### src/rtl/pc_sequencer_pkg.sv
// Shared definitions for the PC sequencer slice (package pc_pkg).
//   state_t : FSM encoding (ST_RUN, ST_TRAP)
//   sel_t   : next-PC source (SEL_SEQ, SEL_BR, SEL_JMP, SEL_RET, SEL_ERET, SEL_VEC)
//   dbg_t   : debug view of the FSM and the stack requests for checkers
//   DEF_EXC_VECTOR : default trap entry address
package pc_pkg;

  typedef enum logic {
    ST_RUN  = 1'b0,
    ST_TRAP = 1'b1
  } state_t;

  typedef enum logic [2:0] {
    SEL_SEQ  = 3'd0,
    SEL_BR   = 3'd1,
    SEL_JMP  = 3'd2,
    SEL_RET  = 3'd3,
    SEL_ERET = 3'd4,
    SEL_VEC  = 3'd5
  } sel_t;

  localparam logic [31:0] DEF_EXC_VECTOR = 32'h0000_0080;

  typedef struct packed {
    state_t state;  // current FSM state
    sel_t   sel;    // next-PC source chosen this cycle
    logic   push;   // return address pushed this cycle
    logic   pop;    // return address popped this cycle
  } dbg_t;

endpackage

### src/rtl/pc_sequencer_if.sv
// Control-unit <-> PC sequencer bus.
// Handshake: there is no valid/ready pair here; Signal_write acts as a
// one-sided advance strobe sampled on every rising clock edge. When it is low
// the sequencer holds (except for Exception, which is always accepted in RUN).
// Outputs are registered except Pc_plus, which is Data + PC_INC.
//   master : control unit (drives requests, reads PC)
//   slave  : pc_sequencer
interface pc_sequencer_if #(
  parameter int ADDR_W = 32
);
  logic              Signal_write;
  logic              Branch_taken;
  logic [ADDR_W-1:0] Branch_target;
  logic              Jump;
  logic [ADDR_W-1:0] Jump_target;
  logic              Exception;
  logic              Eret;
  logic              Call;
  logic              Ret;
  logic [ADDR_W-1:0] Data;
  logic [ADDR_W-1:0] Pc_plus;
  logic [ADDR_W-1:0] Epc;
  logic              Trap_busy;
  logic              Misaligned;

  modport master (
    output Signal_write, Branch_taken, Branch_target, Jump, Jump_target,
           Exception, Eret, Call, Ret,
    input  Data, Pc_plus, Epc, Trap_busy, Misaligned
  );

  modport slave (
    input  Signal_write, Branch_taken, Branch_target, Jump, Jump_target,
           Exception, Eret, Call, Ret,
    output Data, Pc_plus, Epc, Trap_busy, Misaligned
  );
endinterface

### src/rtl/pc_sequencer_ras.sv
// pc_ras: circular return-address stack.
// Ports: i_clk, i_rst (async, active-high), i_push/i_data (write new top),
//        i_pop (drop top), o_top (current top), o_valid (stack not empty).
// A push onto a full stack overwrites the oldest entry; the count saturates.
module pc_ras #(
  parameter int DEPTH = 4,
  parameter int W     = 32
) (
  input  logic         i_clk,
  input  logic         i_rst,
  input  logic         i_push,
  input  logic         i_pop,
  input  logic [W-1:0] i_data,
  output logic [W-1:0] o_top,
  output logic         o_valid
);
  localparam int PTR_W = (DEPTH > 1) ? $clog2(DEPTH) : 1;
  localparam int CNT_W = $clog2(DEPTH + 1);

  logic [W-1:0]     r_mem [DEPTH];
  logic [PTR_W-1:0] r_ptr;  // next slot to write
  logic [CNT_W-1:0] r_cnt;
  logic [PTR_W-1:0] w_top_idx;
  logic [PTR_W-1:0] w_ptr_inc;

  assign w_top_idx = (r_ptr == '0) ? PTR_W'(DEPTH - 1) : r_ptr - 1'b1;
  assign w_ptr_inc = (r_ptr == PTR_W'(DEPTH - 1)) ? '0 : r_ptr + 1'b1;
  assign o_top     = r_mem[w_top_idx];
  assign o_valid   = (r_cnt != '0);

  always_ff @(posedge i_clk or posedge i_rst) begin
    if (i_rst) begin
      r_ptr <= '0;
      r_cnt <= '0;
    end else if (i_push) begin
      r_ptr <= w_ptr_inc;
      if (r_cnt != CNT_W'(DEPTH)) r_cnt <= r_cnt + 1'b1;
    end else if (i_pop && o_valid) begin
      r_ptr <= w_top_idx;
      r_cnt <= r_cnt - 1'b1;
    end
  end

  // Storage needs no reset: entries are only read while counted as valid.
  always_ff @(posedge i_clk) begin
    if (i_push) r_mem[r_ptr] <= i_data;
  end
endmodule

### src/rtl/pc_sequencer.sv
// pc_sequencer: program counter with next-PC selection and trap handling.
// Ports: Clock_in, Signal_reset (async, active-high), bus (pc_sequencer_if.slave),
//        o_dbg (FSM state / select / stack activity).
// Optional feature: define PC_RAS_EN to add a RAS_DEPTH-entry return-address
// stack driven by bus.Call/bus.Ret; without it Call and Ret have no effect.
module pc_sequencer
  import pc_pkg::*;
#(
  parameter int                ADDR_W      = 32,
  parameter int                PC_INC      = 4,
  parameter int                ALIGN_BITS  = 2,
  parameter logic [ADDR_W-1:0] RESET_PC    = '0,
  parameter logic [ADDR_W-1:0] EXC_VECTOR  = ADDR_W'(DEF_EXC_VECTOR),
  parameter int                TRAP_CYCLES = 2,
  parameter int                RAS_DEPTH   = 4
) (
  input  logic                  Clock_in,
  input  logic                  Signal_reset,
  pc_sequencer_if.slave         bus,
  output dbg_t                  o_dbg
);
  localparam int CNT_W = $clog2(TRAP_CYCLES + 1);
  localparam logic [ADDR_W-1:0] ALIGN_MASK =
    (ALIGN_BITS == 0) ? '0 : ((ADDR_W'(1) << ALIGN_BITS) - ADDR_W'(1));
`ifdef PC_RAS_EN
  localparam bit RAS_EN = 1'b1;
`else
  localparam bit RAS_EN = 1'b0;
`endif

  state_t            r_state, w_next_state;
  logic [CNT_W-1:0]  r_trap_cnt, w_next_cnt;
  logic [ADDR_W-1:0] r_data, w_next_data;
  logic [ADDR_W-1:0] r_epc, w_next_epc;
  logic              r_misaligned;

  sel_t              w_sel;
  logic [ADDR_W-1:0] w_target;
  logic [ADDR_W-1:0] w_pc_plus;
  logic              w_adv;
  logic              w_take_trap;
  logic              w_mis;
  logic              w_push;
  logic              w_pop;
  logic [ADDR_W-1:0] w_ras_top;
  logic              w_ras_valid;

  assign w_pc_plus = r_data + ADDR_W'(PC_INC);

`ifdef PC_RAS_EN
  pc_ras #(
    .DEPTH (RAS_DEPTH),
    .W     (ADDR_W)
  ) u_ras (
    .i_clk   (Clock_in),
    .i_rst   (Signal_reset),
    .i_push  (w_push),
    .i_pop   (w_pop),
    .i_data  (w_pc_plus),
    .o_top   (w_ras_top),
    .o_valid (w_ras_valid)
  );
`else
  assign w_ras_top   = '0;
  assign w_ras_valid = 1'b0;
`endif

  always_ff @(posedge Clock_in or posedge Signal_reset) begin
    if (Signal_reset) begin
      r_state      <= ST_RUN;
      r_trap_cnt   <= '0;
      r_data       <= RESET_PC;
      r_epc        <= '0;
      r_misaligned <= 1'b0;
    end else begin
      r_state      <= w_next_state;
      r_trap_cnt   <= w_next_cnt;
      r_data       <= w_next_data;
      r_epc        <= w_next_epc;
      r_misaligned <= w_mis;
    end
  end

  always_comb begin
    w_sel        = SEL_SEQ;
    w_adv        = 1'b0;
    w_take_trap  = 1'b0;
    w_mis        = 1'b0;
    w_push       = 1'b0;
    w_pop        = 1'b0;
    w_target     = w_pc_plus;
    w_next_state = r_state;
    w_next_cnt   = r_trap_cnt;
    w_next_data  = r_data;
    w_next_epc   = r_epc;

    unique case (r_state)
      ST_RUN: begin
        if (bus.Exception) begin
          w_sel       = SEL_VEC;
          w_take_trap = 1'b1;
        end else if (bus.Signal_write) begin
          w_adv = 1'b1;
          if (bus.Eret)              w_sel = SEL_ERET;
          else if (bus.Jump)         w_sel = SEL_JMP;
          else if (RAS_EN && bus.Ret)
            // Ret on an empty stack falls back to sequential flow.
            w_sel = w_ras_valid ? SEL_RET : SEL_SEQ;
          else if (bus.Branch_taken) w_sel = SEL_BR;
          else                       w_sel = SEL_SEQ;
        end
      end
      ST_TRAP: begin
        // Everything is ignored here; a new Exception is simply dropped.
        w_sel = SEL_VEC;
        if (r_trap_cnt == '0) w_next_state = ST_RUN;
        else                  w_next_cnt   = r_trap_cnt - 1'b1;
      end
      default: w_next_state = ST_RUN;
    endcase

    unique case (w_sel)
      SEL_BR:   w_target = bus.Branch_target;
      SEL_JMP:  w_target = bus.Jump_target;
      SEL_RET:  w_target = w_ras_top;
      SEL_ERET: w_target = r_epc;
      SEL_VEC:  w_target = EXC_VECTOR;
      default:  w_target = w_pc_plus;
    endcase

    // A bad control-flow target becomes a trap instead of an update.
    if (w_adv && (w_sel == SEL_BR || w_sel == SEL_JMP || w_sel == SEL_RET) &&
        ((w_target & ALIGN_MASK) != '0)) begin
      w_mis       = 1'b1;
      w_take_trap = 1'b1;
      w_adv       = 1'b0;
    end

    w_push = w_adv && (w_sel == SEL_JMP) && bus.Call;
    w_pop  = w_adv && (w_sel == SEL_RET);

    if (w_take_trap) begin
      w_next_state = ST_TRAP;
      w_next_cnt   = CNT_W'(TRAP_CYCLES - 1);
      w_next_epc   = r_data;
      w_next_data  = EXC_VECTOR;
    end else if (w_adv) begin
      w_next_data = w_target;
    end
  end

  assign bus.Data       = r_data;
  assign bus.Pc_plus    = w_pc_plus;
  assign bus.Epc        = r_epc;
  assign bus.Trap_busy  = (r_state == ST_TRAP);
  assign bus.Misaligned = r_misaligned;

  assign o_dbg.state = r_state;
  assign o_dbg.sel   = w_sel;
  assign o_dbg.push  = w_push;
  assign o_dbg.pop   = w_pop;
endmodule

### src/flat_wrapper.sv
// flat-port wrapper written by rule: the top's interface ports become plain ports
module pc_sequencer_flat import pc_pkg::*;
#(
  parameter int                ADDR_W      = 32,
  parameter int                PC_INC      = 4,
  parameter int                ALIGN_BITS  = 2,
  parameter logic [ADDR_W-1:0] RESET_PC    = '0,
  parameter logic [ADDR_W-1:0] EXC_VECTOR  = ADDR_W'(DEF_EXC_VECTOR),
  parameter int                TRAP_CYCLES = 2,
  parameter int                RAS_DEPTH   = 4
)
  (Clock_in, Signal_reset, o_dbg, bus_Signal_write, bus_Branch_taken, bus_Branch_target, bus_Jump, bus_Jump_target, bus_Exception, bus_Eret, bus_Call, bus_Ret, bus_Data, bus_Pc_plus, bus_Epc, bus_Trap_busy, bus_Misaligned);
  pc_sequencer_if #(.ADDR_W(ADDR_W)) bus_i ();
  input  logic Clock_in;
  input  logic Signal_reset;
  output dbg_t o_dbg;
  input wire logic [$bits(bus_i.Signal_write)-1:0] bus_Signal_write;
  input wire logic [$bits(bus_i.Branch_taken)-1:0] bus_Branch_taken;
  input wire logic [$bits(bus_i.Branch_target)-1:0] bus_Branch_target;
  input wire logic [$bits(bus_i.Jump)-1:0] bus_Jump;
  input wire logic [$bits(bus_i.Jump_target)-1:0] bus_Jump_target;
  input wire logic [$bits(bus_i.Exception)-1:0] bus_Exception;
  input wire logic [$bits(bus_i.Eret)-1:0] bus_Eret;
  input wire logic [$bits(bus_i.Call)-1:0] bus_Call;
  input wire logic [$bits(bus_i.Ret)-1:0] bus_Ret;
  output wire logic [$bits(bus_i.Data)-1:0] bus_Data;
  output wire logic [$bits(bus_i.Pc_plus)-1:0] bus_Pc_plus;
  output wire logic [$bits(bus_i.Epc)-1:0] bus_Epc;
  output wire logic [$bits(bus_i.Trap_busy)-1:0] bus_Trap_busy;
  output wire logic [$bits(bus_i.Misaligned)-1:0] bus_Misaligned;
  assign bus_i.Signal_write = bus_Signal_write;
  assign bus_i.Branch_taken = bus_Branch_taken;
  assign bus_i.Branch_target = bus_Branch_target;
  assign bus_i.Jump = bus_Jump;
  assign bus_i.Jump_target = bus_Jump_target;
  assign bus_i.Exception = bus_Exception;
  assign bus_i.Eret = bus_Eret;
  assign bus_i.Call = bus_Call;
  assign bus_i.Ret = bus_Ret;
  assign bus_Data = bus_i.Data;
  assign bus_Pc_plus = bus_i.Pc_plus;
  assign bus_Epc = bus_i.Epc;
  assign bus_Trap_busy = bus_i.Trap_busy;
  assign bus_Misaligned = bus_i.Misaligned;
  pc_sequencer #(.ADDR_W(ADDR_W), .PC_INC(PC_INC), .ALIGN_BITS(ALIGN_BITS), .RESET_PC(RESET_PC), .EXC_VECTOR(EXC_VECTOR), .TRAP_CYCLES(TRAP_CYCLES), .RAS_DEPTH(RAS_DEPTH)) u_core (.Clock_in(Clock_in), .Signal_reset(Signal_reset), .bus(bus_i), .o_dbg(o_dbg));
endmodule
### config.mk
export PLATFORM = ihp-sg13g2
export DESIGN_NAME = pc_sequencer_flat
export DESIGN_NICKNAME = d
export VERILOG_FILES = /design/src/rtl/pc_sequencer_pkg.sv /design/src/rtl/pc_sequencer_if.sv /design/src/rtl/pc_sequencer_ras.sv /design/src/rtl/pc_sequencer.sv /design/src/flat_wrapper.sv
export SDC_FILE = /design/constraint.sdc
export NUM_CORES = 1
export LEC_CHECK = 0
export BUFFER_PORTS_ARGS = -buffer_cell sg13g2_buf_2
export CORE_UTILIZATION = 25
export CTS_CLUSTER_DIAMETER = 60
export CTS_CLUSTER_SIZE = 7
export DETAILED_ROUTE_END_ITERATION = 6
export SYNTH_ARGS = -nofsm -noshare
export SYNTH_HDL_FRONTEND = slang
export SYNTH_SLANG_ARGS = --single-unit
### constraint.sdc
create_clock -name Clock_in -period 2 [get_ports Clock_in]
set_input_delay 0.5 -clock Clock_in [delete_from_list [all_inputs] [get_ports Clock_in]]
set_output_delay 0.5 -clock Clock_in [all_outputs]
set_load 0.03 [all_outputs]
* Yosys cells after proc, flatten, opt, wreduce, memory -nomap -nowiden
Cells that the tools add are included.
** Cells by class
- Equality and inequality tests :: 6
- Bitwise gates (word level) :: 1
- Muxes and demuxes :: 23
- $add $sub $neg :: 2
- Reduce and logical (&&, ||, !) cells :: 12
** Operators by type and width (count)
- $pmux 32 s5 :: 1
- $mux 32 :: 2
- $add 32x3->32 const B :: 1
- $reduce_bool 32->1 :: 1
- $mux 1 :: 12
- $mux 3 :: 4
- $eq 3x2->1 const B :: 2
- $eq 3x3->1 const B :: 2
- $mux 2 :: 3
- $pmux 3 s2 :: 1
- $logic_and 1x1->1 :: 5
- $reduce_bool 2->1 :: 2
- $eq 3x1->1 const B :: 1
- $logic_not 2->1 :: 1
- $logic_or 1x1->1 :: 2
- $ne 2x1->1 const B :: 1
- $reduce_and 2->1 :: 1
- $sub 2x1->2 const B :: 1
- $not 1->1 :: 1
** Word-level totals
- Logic and storage cells :: 49
- Flip-flop bits (word level) :: 68
- Bits of input ports :: 73

* Depth between registers and ports, before layout
Gate-level depths: netlist of run 1.
- Word-level depth :: 14
- Depth in mapped cells :: 10
- Gate-level depth less buffers :: 6

* Worst setup path before layout of run 1
OpenSTA, ideal clock, no wires.
- Path kind :: in2out
- Start point :: input port bus_Signal_write
- End point :: output port o_dbg[1] (netlist bit)
- Stages :: 7
- Required time :: 1.500 ns
- Path buffers :: 3
- Path slack :: 0.055 ns
- Data arrival time :: 1.445 ns
- Cell sequence :: buf_2 > nand2b_1 > nor3_1 > buf_1 > nand2_1 > nor2_1 > buf_1
** RTL lines
- start: declaration :: RTL line flat_wrapper.sv:17 : input wire logic [$bits(bus_i.Signal_write)-1:0] bus_Signal_write;
- end: declaration :: RTL line flat_wrapper.sv:16 : output dbg_t o_dbg;

* Worst setup path after layout of run 1
- Start point :: register u_core.r_data[4], in the netlist u_core.bus.Data[4]
- End point :: output port bus_Pc_plus[24]
** On the way
- Word-level cells in the longest chain between the ends :: 1
** RTL lines
- start: declaration :: RTL line pc_sequencer.sv:33 : logic [ADDR_W-1:0] r_data, w_next_data;
- start signal: assignment :: RTL line pc_sequencer.sv:78 : r_data <= w_next_data;
- $add 32x3->32 :: RTL line pc_sequencer.sv:48 : assign w_pc_plus = r_data + ADDR_W'(PC_INC);
- end: declaration :: RTL line flat_wrapper.sv:27 : output wire logic [$bits(bus_i.Pc_plus)-1:0] bus_Pc_plus;
Every way passes these cells.

==> results of run 1 <==
registers in the layout, indices dropped and copies added, names as in the netlist:
name / count
u_core.bus.Data: 32
u_core.bus.Epc: 32
u_core.bus.Misaligned: 1
u_core.bus.Trap_busy: 1
u_core.r_trap_cnt: 2
where the power goes:
| group | internal (uW) | switching (uW) |
|---|---|---|
| clock | 1210 | 513 |
| combinational | 333 | 487 |
| sequential | 1950 | 46.4 |
metal layers:
metal   GRT usage, %  routed length [um]
Metal5             0                   0
Metal4         0.138                 893
Metal3          11.3               10700
Metal2          17.7               12800
final timing paths:
| check | end | slack [ns] | cells past startpoint |
|---|---|---|---|
| max in group asynchronous | u_core.bus.Data[12] | 1.00 | 4 |
| min | u_core.r_trap_cnt[1] | 0.29 | 2 |
| max | bus_Pc_plus[24] | -0.05 | 10 |
| min reg2reg | u_core.r_trap_cnt[1] | 0.29 | 2 |
| min in group asynchronous | u_core.bus.Epc[9] | 0.60 | 2 |
| max reg2reg | u_core.bus.Data[12] | 0.01 | 20 |
critical path, delay by kind of cell, from the launching register on:
family                 cells  cell delay [ns]
XOR/XNOR                   1             0.10
AND/OR/NAND/NOR            4             0.45
buffers and inverters      5             0.53
flip-flops                 1             0.18
cell type report:
cell class,instances,area share [%]
clock inverters,12,0.588
inverters,28,1.37
multi-input cells,358,34.9
clock buffers,17,6.75
flip-flops and latches,68,30.0
repair buffers,326,26.3
tie cells,1,0.0654
metrics by stage:
stage / cells / util [%] / hold WS, ns / total power (uW)
floorplan: 512 / - / 0.268 / 2540
global placement: 720 / 31.2 / 0.283 / 2830
finish: 810 / 36.2 / 0.292 / 4550
detailed placement: 720 / 31.2 / 0.284 / 2840
CTS: 785 / 35.1 / 0.292 / 4580
global route: 810 / 36.2 / 0.318 / 4720
placed cells by master (no fill, tap or decap), drive strengths merged:
cell type and count:
nor3 22, a21o 3, inv 40, a221oi 6, xnor2 19, nor2 36
mux2 32, dfrbpq 68, tielo 1, and2 2, and4 2, o21ai 50
nor2b 3, buf 343, nand2 60, or4 3, nand4 5, nand3 10
a22oi 34, and3 3, xor2 10, nor4 9, or2 6, or3 6
nand2b 9, a21oi 28
cells by family (layout without fill, tap and decap cells):
kind of cell	after synthesis	after routing	share of synthesized area [%]
other	1	1	0.0928
multiplexers	32	32	7.43
flip-flops	68	68	42.6
XOR/XNOR	29	29	5.38
buffers and inverters	85	383	8.91
AO/OA/AOI/OAI	121	121	15.4
AND/OR/NAND/NOR	176	176	20.2
repair_timing:
action	4_1_cts	5_1_grt
setup endpoints to repair	21	25
gates resized for setup	15	32
hold buffers	0	0
pin swaps	16	17
setup buffers	36	29
==> impl_metrics.csv, run 1 <==
group,metric,value,unit
floorplanning,initial_core_util,25.5,%
grt,grt_overflow,0,
layout,num-fill-cells,2029,
synth,synth.top_cells.by_count,"dfrbpq_1, nand2_1, o21ai_1, nor2_1, buf_1",
worst_setup_path,cp_cell_sequence,"nand3_1 > buf_4 > buf_1 > or4_2 > buf_8 > nor3_2 > buf_2 > nand2_2 > xnor2_1 > buf_2",
sta,skew,0.00662,ns
power,peakVddDrop,11700,uV
drt,drt-initial-drc-count,258,
place,routabilityCongestion,0.537,
floorplanning,io_pins,177,
synth,synth.yosys.seq_area_share,42.6,%
synth,synth_nets,585,
worst_hold_path,hold_start,"u_core.r_trap_cnt[1]",
drt,routedWlPerCell,30.1,um
clock_network,htree_levels,4,
worst_setup_path,rr_startpoint,"u_core.bus.Data[5]",
synth,synth-seq-cells,68,
clock_network,clk_pin_slew,0.03,ns
clock_network,root_buffer,"buf_8",
layout,drive_gt1_share,31.9,%
sta,fin_tns_setup,-0.196,ns
layout,regArea,0.00333,mm2
run_status,status,"finished, violations left",
sta,drv_fanout,1,
worst_setup_path,crit_start,"u_core.bus.Data[4]",
drt,post-route-drc-count,0,
clock_network,cts_sinks,68,
grt,grt_usage,7.12,%
place,hpwl,19100,um
synth,syn_avg_cell_area,15.3,um2
place,placed_area,0.00957,mm2
sta,fin_crit_sh,103,%
drt,first_pass_iters,5,
place,portBuffers,174,
layout,diodes,0,
clock_network,cts_made_buffers,17,
layout,finalInstanceArea,0.0111,mm2
layout,nNetsFinal,873,
sta,slew_violations,0,
synth,syn_inst,512,
clock_network,cts_tree,"done",
synth,netlist_top_cells_area,"dfrbpq_1, mux2_1, o21ai_1",
worst_setup_path,path_common_cell,"buf_2",
worst_setup_path,critPathSlowestCell,"or4_2",
drt,wl,24400,um
sta,worst_slack,-0.0549,ns
worst_setup_path,required,1.50,ns
synth,yosysMostFrequentCell,"dfrbpq_1",
grt,antenna_found_initial,0,
clock_network,clk_latency,0.30,ns
synth,ys_types,32,
layout,area_growth,42.0,%
worst_setup_path,cp_slowest_stage_delay,0.21,ns
floorplanning,rows,46,
drt,vias,4643,
worst_setup_path,crit_arrival,1.55,ns
sta,max_freq,487,MHz
flow_run,drv_cap,0,
drt,postRouteAntennaNets,0,
floorplanning,n_tap_cell,0,
synth,syn_area,0.00782,mm2
sta,fin_crit,2.05,ns
sta,hold_viol_final,0,
worst_setup_path,cp_max_fo,8,
layout,multi_input_area,0.00387,mm2
grt,grt_pass1_wl,35000,um
synth,synth_top_cell_area_share,42.6,%
clock_network,clk_path_buf_depth,2,
power,powerDensity,409,mW/mm2
synth,ys_warn_count,1,
sta,rsz0062_at_grt,"true",
floorplanning,die_x,212,um
worst_setup_path,crit_type,"reg2out",
worst_setup_path,start_kind,"register",
drt,viasPerCell,5.73,
floorplanning,core_area,0.0306,mm2
synth,yosys_most_used_dff,"dfrbpq_1",
grt,first_global_vias,4656,
place,dp_worst_setup_slack,0.0163,ns
floorplanning,fp.dieH,212,um
run_status,violations,"max-fanout violations, negative setup slack",
grt,grt_max_degree,17,
power,leakagePower,1.28,uW
sta,worst_slew_pin_slew,0.320,ns
sta,setup_violations,6,
worst_setup_path,cp-end-kind,"output pin",
synth,yosysTopAreaCell,"dfrbpq_1",
sta,slew_headroom,87.2,%
worst_hold_path,hp-class,"reg2reg",
floorplanning,die-area,0.0449,mm2
(Power assumes the default switching activity.)
==> inputs of run 2 (changes only) <==
--- a/config.mk
+++ b/config.mk
@@ -12,4 +12,5 @@
 export DETAILED_ROUTE_END_ITERATION = 6
 export SYNTH_ARGS = -nofsm -noshare
 export SYNTH_HDL_FRONTEND = slang
+export SYNTH_HIERARCHICAL = 1
 export SYNTH_SLANG_ARGS = --single-unit
==> run 2 against run 1 <==
  * The flow still finishes with violations (max-fanout violations, negative setup slack)
  * Global-route usage increased by 0.11 points
  * Clock-buffer cell count stayed put
  * Sequential power is essentially flat
  * Sequential share of layout area is 0.067 points lower
  * Total power hardly changed
  * Final cell count fell by 4.7%
  * Combinational power barely moved
  * Via count down 1.1%
  * Critical path type unchanged
==> impl_metrics.csv, run 2 <==
group,metric,value,unit
sta,rsz0062_at_grt,"true",
drt,post-route-drc-count,0,
sta,slew_violations,0,
drt,vias,4593,
place,placed_area,0.00975,mm2
synth,ys_warn_count,4,
synth,syn_inst,500,
worst_setup_path,cp_max_fo,5,
clock_network,clk_latency,0.30,ns
synth,synth_nets,573,
worst_setup_path,required,1.50,ns
floorplanning,rows,47,
clock_network,clk_path_buf_depth,2,
drt,postRouteAntennaNets,0,
synth,ys_types,33,
drt,routedWlPerCell,32.9,um
sta,worst_slack,-0.0703,ns
synth,synth_top_cell_area_share,40.9,%
power,peakVddDrop,24200,uV
floorplanning,die_x,215,um
layout,drive_gt1_share,30.8,%
layout,diodes,0,
floorplanning,initial_core_util,25.5,%
place,routabilityCongestion,0.535,
place,portBuffers,174,
synth,yosys_most_used_dff,"dfrbpq_1",
grt,first_global_vias,4816,
synth,syn_area,0.00814,mm2
drt,first_pass_iters,4,
drt,wl,25400,um
synth,synth-seq-cells,68,
worst_setup_path,crit_type,"reg2out",
drt,viasPerCell,5.95,
layout,layout_commonest_cell,"buf_2",
sta,hold_viol_final,0,
sta,skew,0.00406,ns
sta,max_freq,483,MHz
floorplanning,io_pins,177,
synth,synth.top_cells.by_count,"dfrbpq_1, nand2_1, mux2_1, a21o_1, buf_1",
clock_network,cts_made_buffers,17,
grt,grt_usage,7.23,%
sta,slew_headroom,74.6,%
place,dp_worst_setup_slack,0.0394,ns
layout,nNetsFinal,835,
drt,drt-initial-drc-count,224,
sta,fin_tns_setup,-0.244,ns
floorplanning,die-area,0.0464,mm2
clock_network,cts_sinks,68,
sta,setup_violations,6,
grt,grt_pass1_wl,36800,um
worst_setup_path,crit_arrival,1.57,ns
synth,yosysTopAreaCell,"dfrbpq_1",
layout,layout_common_cells,"buf_2, buf_1, dfrbpq_1",
layout,area_growth,36.9,%
worst_setup_path,start_kind,"register",
clock_network,ctsHoldBuffers,0,
floorplanning,core_area,0.0320,mm2
worst_hold_path,hp-class,"reg2reg",
power,powerDensity,408,mW/mm2
floorplanning,n_tap_cell,0,
grt,grt_max_degree,17,
flow_run,drv_cap,0,
sta,fin_crit_sh,104,%
synth,synth.yosys.seq_area_share,40.9,%
floorplanning,fp.dieH,215,um
power,leakagePower,1.37,uW
sta,hold_ws,0.308,ns
clock_network,root_buffer,"buf_8",
clock_network,htree_levels,4,
run_status,violations,"max-fanout violations, negative setup slack",
grt,antenna_found_initial,0,
run_status,status,"finished, violations left",
grt,grt_overflow,0,
sta,worst_slew_pin_slew,0.636,ns
layout,finalInstanceArea,0.0112,mm2
synth,netlist_top_cells_area,"dfrbpq_1, mux2_1, a21o_1",
place,hpwl,20000,um
clock_network,cts_tree,"done",
worst_setup_path,cp-end-kind,"output pin",
sta,drv_fanout,1,
clock_network,clk_pin_slew,0.03,ns
sta,fin_crit,2.07,ns
synth,yosysMostFrequentCell,"dfrbpq_1",
synth,syn_avg_cell_area,16.3,um2
[run 2: power by group]
group / total [uW] / internal, uW / switching (uW)
Combinational: 823 / 318 / 504
Sequential: 1980 / 1940 / 42.8
Clock: 1740 / 1210 / 526
Total: 4550 / 3470 / 1070
[run 2: final cells by class]
| type | instances | area [um2] |
|---|---|---|
| Tie cell | 1 | 7.26 |
| Clock buffer | 17 | 749 |
| Clock inverter | 12 | 65.3 |
| Fill cell | 2085 | 20800 |
| Inverter | 20 | 109 |
| Multi-Input combinational cell | 351 | 4050 |
| Sequential cell | 68 | 3340 |
| Timing Repair Buffer | 303 | 2830 |
[run 2: kinds of logic after synthesis]
group	Yosys count	share of synthesized area, %
buffers and inverters	80	9.47
xor gates and xnor gates	29	5.17
DFF	68	40.9
AOI/OAI and AO/OA	111	15.3
muxes	32	7.13
other	1	0.0891
and+or+nand+nor	179	21.9
[run 2: per-stage QoR]
stage	instances	utilization, %	total power [uW]
floorplan	500	-	2560
global placement	695	30.5	2820
detailed placement	695	30.5	2830
CTS	772	34.5	4580
global route	772	34.9	4720
finish	772	34.9	4550
[run 2: path summary, 6_finish.rpt]
kind	from	end	slack [ns]	cells past startpoint
max in group asynchronous	Signal_reset	u_core/bus.Epc[15]	0.95	4
min reg2reg	u_core/r_trap_cnt[1]	u_core/r_trap_cnt[1]	0.31	2
min	u_core/r_trap_cnt[1]	u_core/r_trap_cnt[1]	0.31	2
max	u_core/bus.Data[6]	bus_Pc_plus[22]	-0.07	8
max reg2reg	u_core/bus.Data[6]	u_core/bus.Data[26]	0.07	19
min in group asynchronous	Signal_reset	u_core/bus.Epc[18]	0.60	2
[run 2: critical path: stages, from the launching register on]
cell	delay [ns]
dfrbpq_2	0.20
nand4_1	0.12
buf_2	0.11
nor4_2	0.18
buf_8	0.14
buf_1	0.07
nand3_1	0.14
xnor2_1	0.17
buf_2	0.16
[run 2: metal layers]
layer,wire (um),vias to the layer above,global-route usage [%]
Metal1,-,2374,-
Metal2,13200,2140,17.8
Metal4,586,4,0
Metal5,8,-,0
Metal3,11600,75,11.7
[run 2: timing repair]
action,in CTS,in global routing
pin swaps,8,9
endpoints found under the setup margin,19,22
gates resized for setup,20,24
setup buffers,48,11
==> inputs of run 3 (changes only) <==
--- a/config.mk
+++ b/config.mk
@@ -6,10 +6,11 @@
 export NUM_CORES = 1
 export LEC_CHECK = 0
 export BUFFER_PORTS_ARGS = -buffer_cell sg13g2_buf_2
-export CORE_UTILIZATION = 25
+export CORE_UTILIZATION = 44
 export CTS_CLUSTER_DIAMETER = 60
 export CTS_CLUSTER_SIZE = 7
 export DETAILED_ROUTE_END_ITERATION = 6
+export PLACE_DENSITY = 0.74
 export SYNTH_ARGS = -nofsm -noshare
 export SYNTH_HDL_FRONTEND = slang
 export SYNTH_HIERARCHICAL = 1
==> constraint.sdc (replaced) <==
create_clock -name Clock_in -period 1.7 [get_ports Clock_in]
set_input_delay 0.425 -clock Clock_in [delete_from_list [all_inputs] [get_ports Clock_in]]
set_output_delay 0.425 -clock Clock_in [all_outputs]
set_load 0.03 [all_outputs]
==> run 3 against run 2 <==
  * The run still ends with max-fanout violations, negative setup slack unresolved
  * Core utilization rose by 26 points
  * Total power barely moved
  * Via count rose by 6.6%
  * Highest routed layer unchanged
  * Global-route usage rose by 3.5 points
  * Clock-buffer cell count rose by 3
  * Register-to-register slack improved by 0.08 ns
  * Sequential share of layout area rose by 0.83 points
  * First-iteration DRC count rose by 82%
  * Worst hold slack barely moved
  * Final cell count rose by 1.4%
  * Combinational power rose by 18%
  * Sequential power rose by 18%
==> impl_metrics.csv, run 3 (same netlist as run 2, synthesis figures left out) <==
group,metric,value,unit
layout,layout_common_cells,"buf_2, buf_1, dfrbpq_1",
clock_network,cts_made_buffers,17,
drt,drt-initial-drc-count,407,
sta,max_freq,503,MHz
sta,slew_violations,0,
grt,grt_overflow,0,
drt,wl,23400,um
clock_network,clk_path_buf_depth,2,
sta,hold_ws,0.308,ns
worst_setup_path,critPathSlowestCell,"dfrbpq_1",
sta,setup_violations,22,
grt,first_global_vias,4935,
worst_setup_path,required,1.27,ns
grt,grt_pass1_wl,35200,um
clock_network,cts_sinks,68,
grt,antenna_found_initial,0,
flow_run,drv_cap,0,
drt,viasPerCell,6.25,
place,hpwl,18200,um
worst_setup_path,cp_slowest_stage_delay,0.18,ns
layout,diodes,0,
drt,vias,4896,
floorplanning,die-area,0.0293,mm2
clock_network,clk_pin_slew,0.03,ns
drt,metal4WireLength,1190,um
sta,fin_crit,1.99,ns
place,portBuffers,174,
drt,postRouteAntennaNets,0,
drt,post-route-drc-count,0,
sta,fin_crit_sh,117,%
layout,layout_commonest_cell,"buf_2",
run_status,violations,"max-fanout violations, negative setup slack",
floorplanning,core_area,0.0179,mm2
layout,fin_cells,783,
sta,drv_fanout,1,
floorplanning,die_x,171,um
floorplanning,n_tap_cell,0,
clock_network,htree_levels,4,
worst_setup_path,cp_cell_sequence,"nand4_1 > buf_2 > nor4_2 > buf_8 > buf_16 > buf_16 > and2_1 > xnor2_1 > buf_2",
sta,worst_slew_pin_slew,0.295,ns
clock_network,cts_tree,"done",
worst_hold_path,hp-class,"reg2reg",
place,dp.cells,704,
layout,nNetsFinal,843,
sta,worst_slack,-0.286,ns
worst_setup_path,critical_path_buf_inv_count,5,
power,leakagePower,0.517,uW
floorplanning,initial_core_util,45.5,%
worst_setup_path,crit_type,"reg2out",
grt,grt_max_degree,17,
drt,first_pass_iters,5,
power,peakVddDrop,10500,uV
floorplanning,rows,35,
drt,top_layer,"Metal5",
clock_network,root_buffer,"buf_4",
floorplanning,io_pins,177,
grt,grt_usage,10.7,%
run_status,status,"finished, violations left",
layout,drive_gt1_share,31.8,%
drt,wl_metal3,10300,um
drt,routedWlPerCell,29.9,um
power,powerDensity,419,mW/mm2
power,p_total,4550,uW
worst_setup_path,cp_top_family,"buffers and inverters",
sta,rsz0062_at_grt,"true",
worst_setup_path,reg2reg_slack,0.15,ns
worst_setup_path,start_kind,"register",
worst_setup_path,cp-end-kind,"output pin",
clock_network,clk_latency,0.34,ns
drt,metal2Wirelength,11900,um
sta,hold_viol_final,0,
layout,area_growth,33.3,%
sta,skew,0.00414,ns
layout,fin_util,60.6,%
sta,slew_headroom,88.2,%
place,routabilityCongestion,0.533,
worst_setup_path,cp_max_fo,7,
floorplanning,fp.dieH,171,um
worst_setup_path,crit_arrival,1.56,ns
run 3: cell type report:
| cell class | instances | area, um2 |
|---|---|---|
| multi-input cells | 351 | 4060 |
| clock inverters | 12 | 65.3 |
| flip-flops and latches | 68 | 3340 |
| tie cells | 1 | 7.26 |
| clock buffers | 20 | 414 |
| repair buffers | 311 | 2850 |
| fillers | 934 | 7050 |
| inverters | 20 | 111 |
run 3: power breakdown:
part	switching (uW)	internal, uW	total (uW)
combinational	591	384	975
clock	494	751	1250
sequential	44.1	2280	2330
run 3: final timing paths:
kind	startpoint	end	cells past startpoint
setup / recovery	u_core/bus.Data[8]	bus_Pc_plus[20]	9
hold / removal	u_core/r_trap_cnt[1]	u_core/r_trap_cnt[1]	2
setup reg to reg	u_core/bus.Data[8]	u_core/bus.Data[21]	11
hold reg to reg	u_core/r_trap_cnt[1]	u_core/r_trap_cnt[1]	2
max in group asynchronous	Signal_reset	u_core/bus.Epc[29]	4
min in group asynchronous	Signal_reset	u_core/bus.Epc[5]	2
run 3: worst register-to-register path, stage by stage (launching register included):
cell and delay (ns):
dfrbpq_1 0.18, nand4_1 0.17, buf_2 0.13, nor4_2 0.14, buf_8 0.13, buf_16 0.08, buf_16 0.07, buf_1 0.07
buf_1 0.13, nand3_1 0.12, and2_1 0.11, a21o_1 0.11
run 3: repair_timing:
| action | CTS | global route |
|---|---|---|
| setup endpoints to repair | 28 | 28 |
| setup buffers | 31 | 18 |
| hold buffers | 0 | 0 |
| pin swaps | 11 | 9 |
| resized for setup | 26 | 20 |
run 3: metal layers:
layer	GRT usage (%)	vias to the layer above
Metal1	-	2395
Metal2	27.2	2276
Metal3	16.5	218
Metal4	0.327	7
Metal5	0	-
run 3: stage by stage:
stage	area (um2)	TNS [ns]	setup slack (ns)
6_report	10900	-4.93	-0.286
2_1_floorplan	8150	0	0.0130
3_5_place_dp	9810	-0.0149	-0.00761
5_1_grt	10900	-7.22	-0.390
3_3_place_gp	9810	-0.0214	-0.0135
4_1_cts	10600	-5.41	-0.301
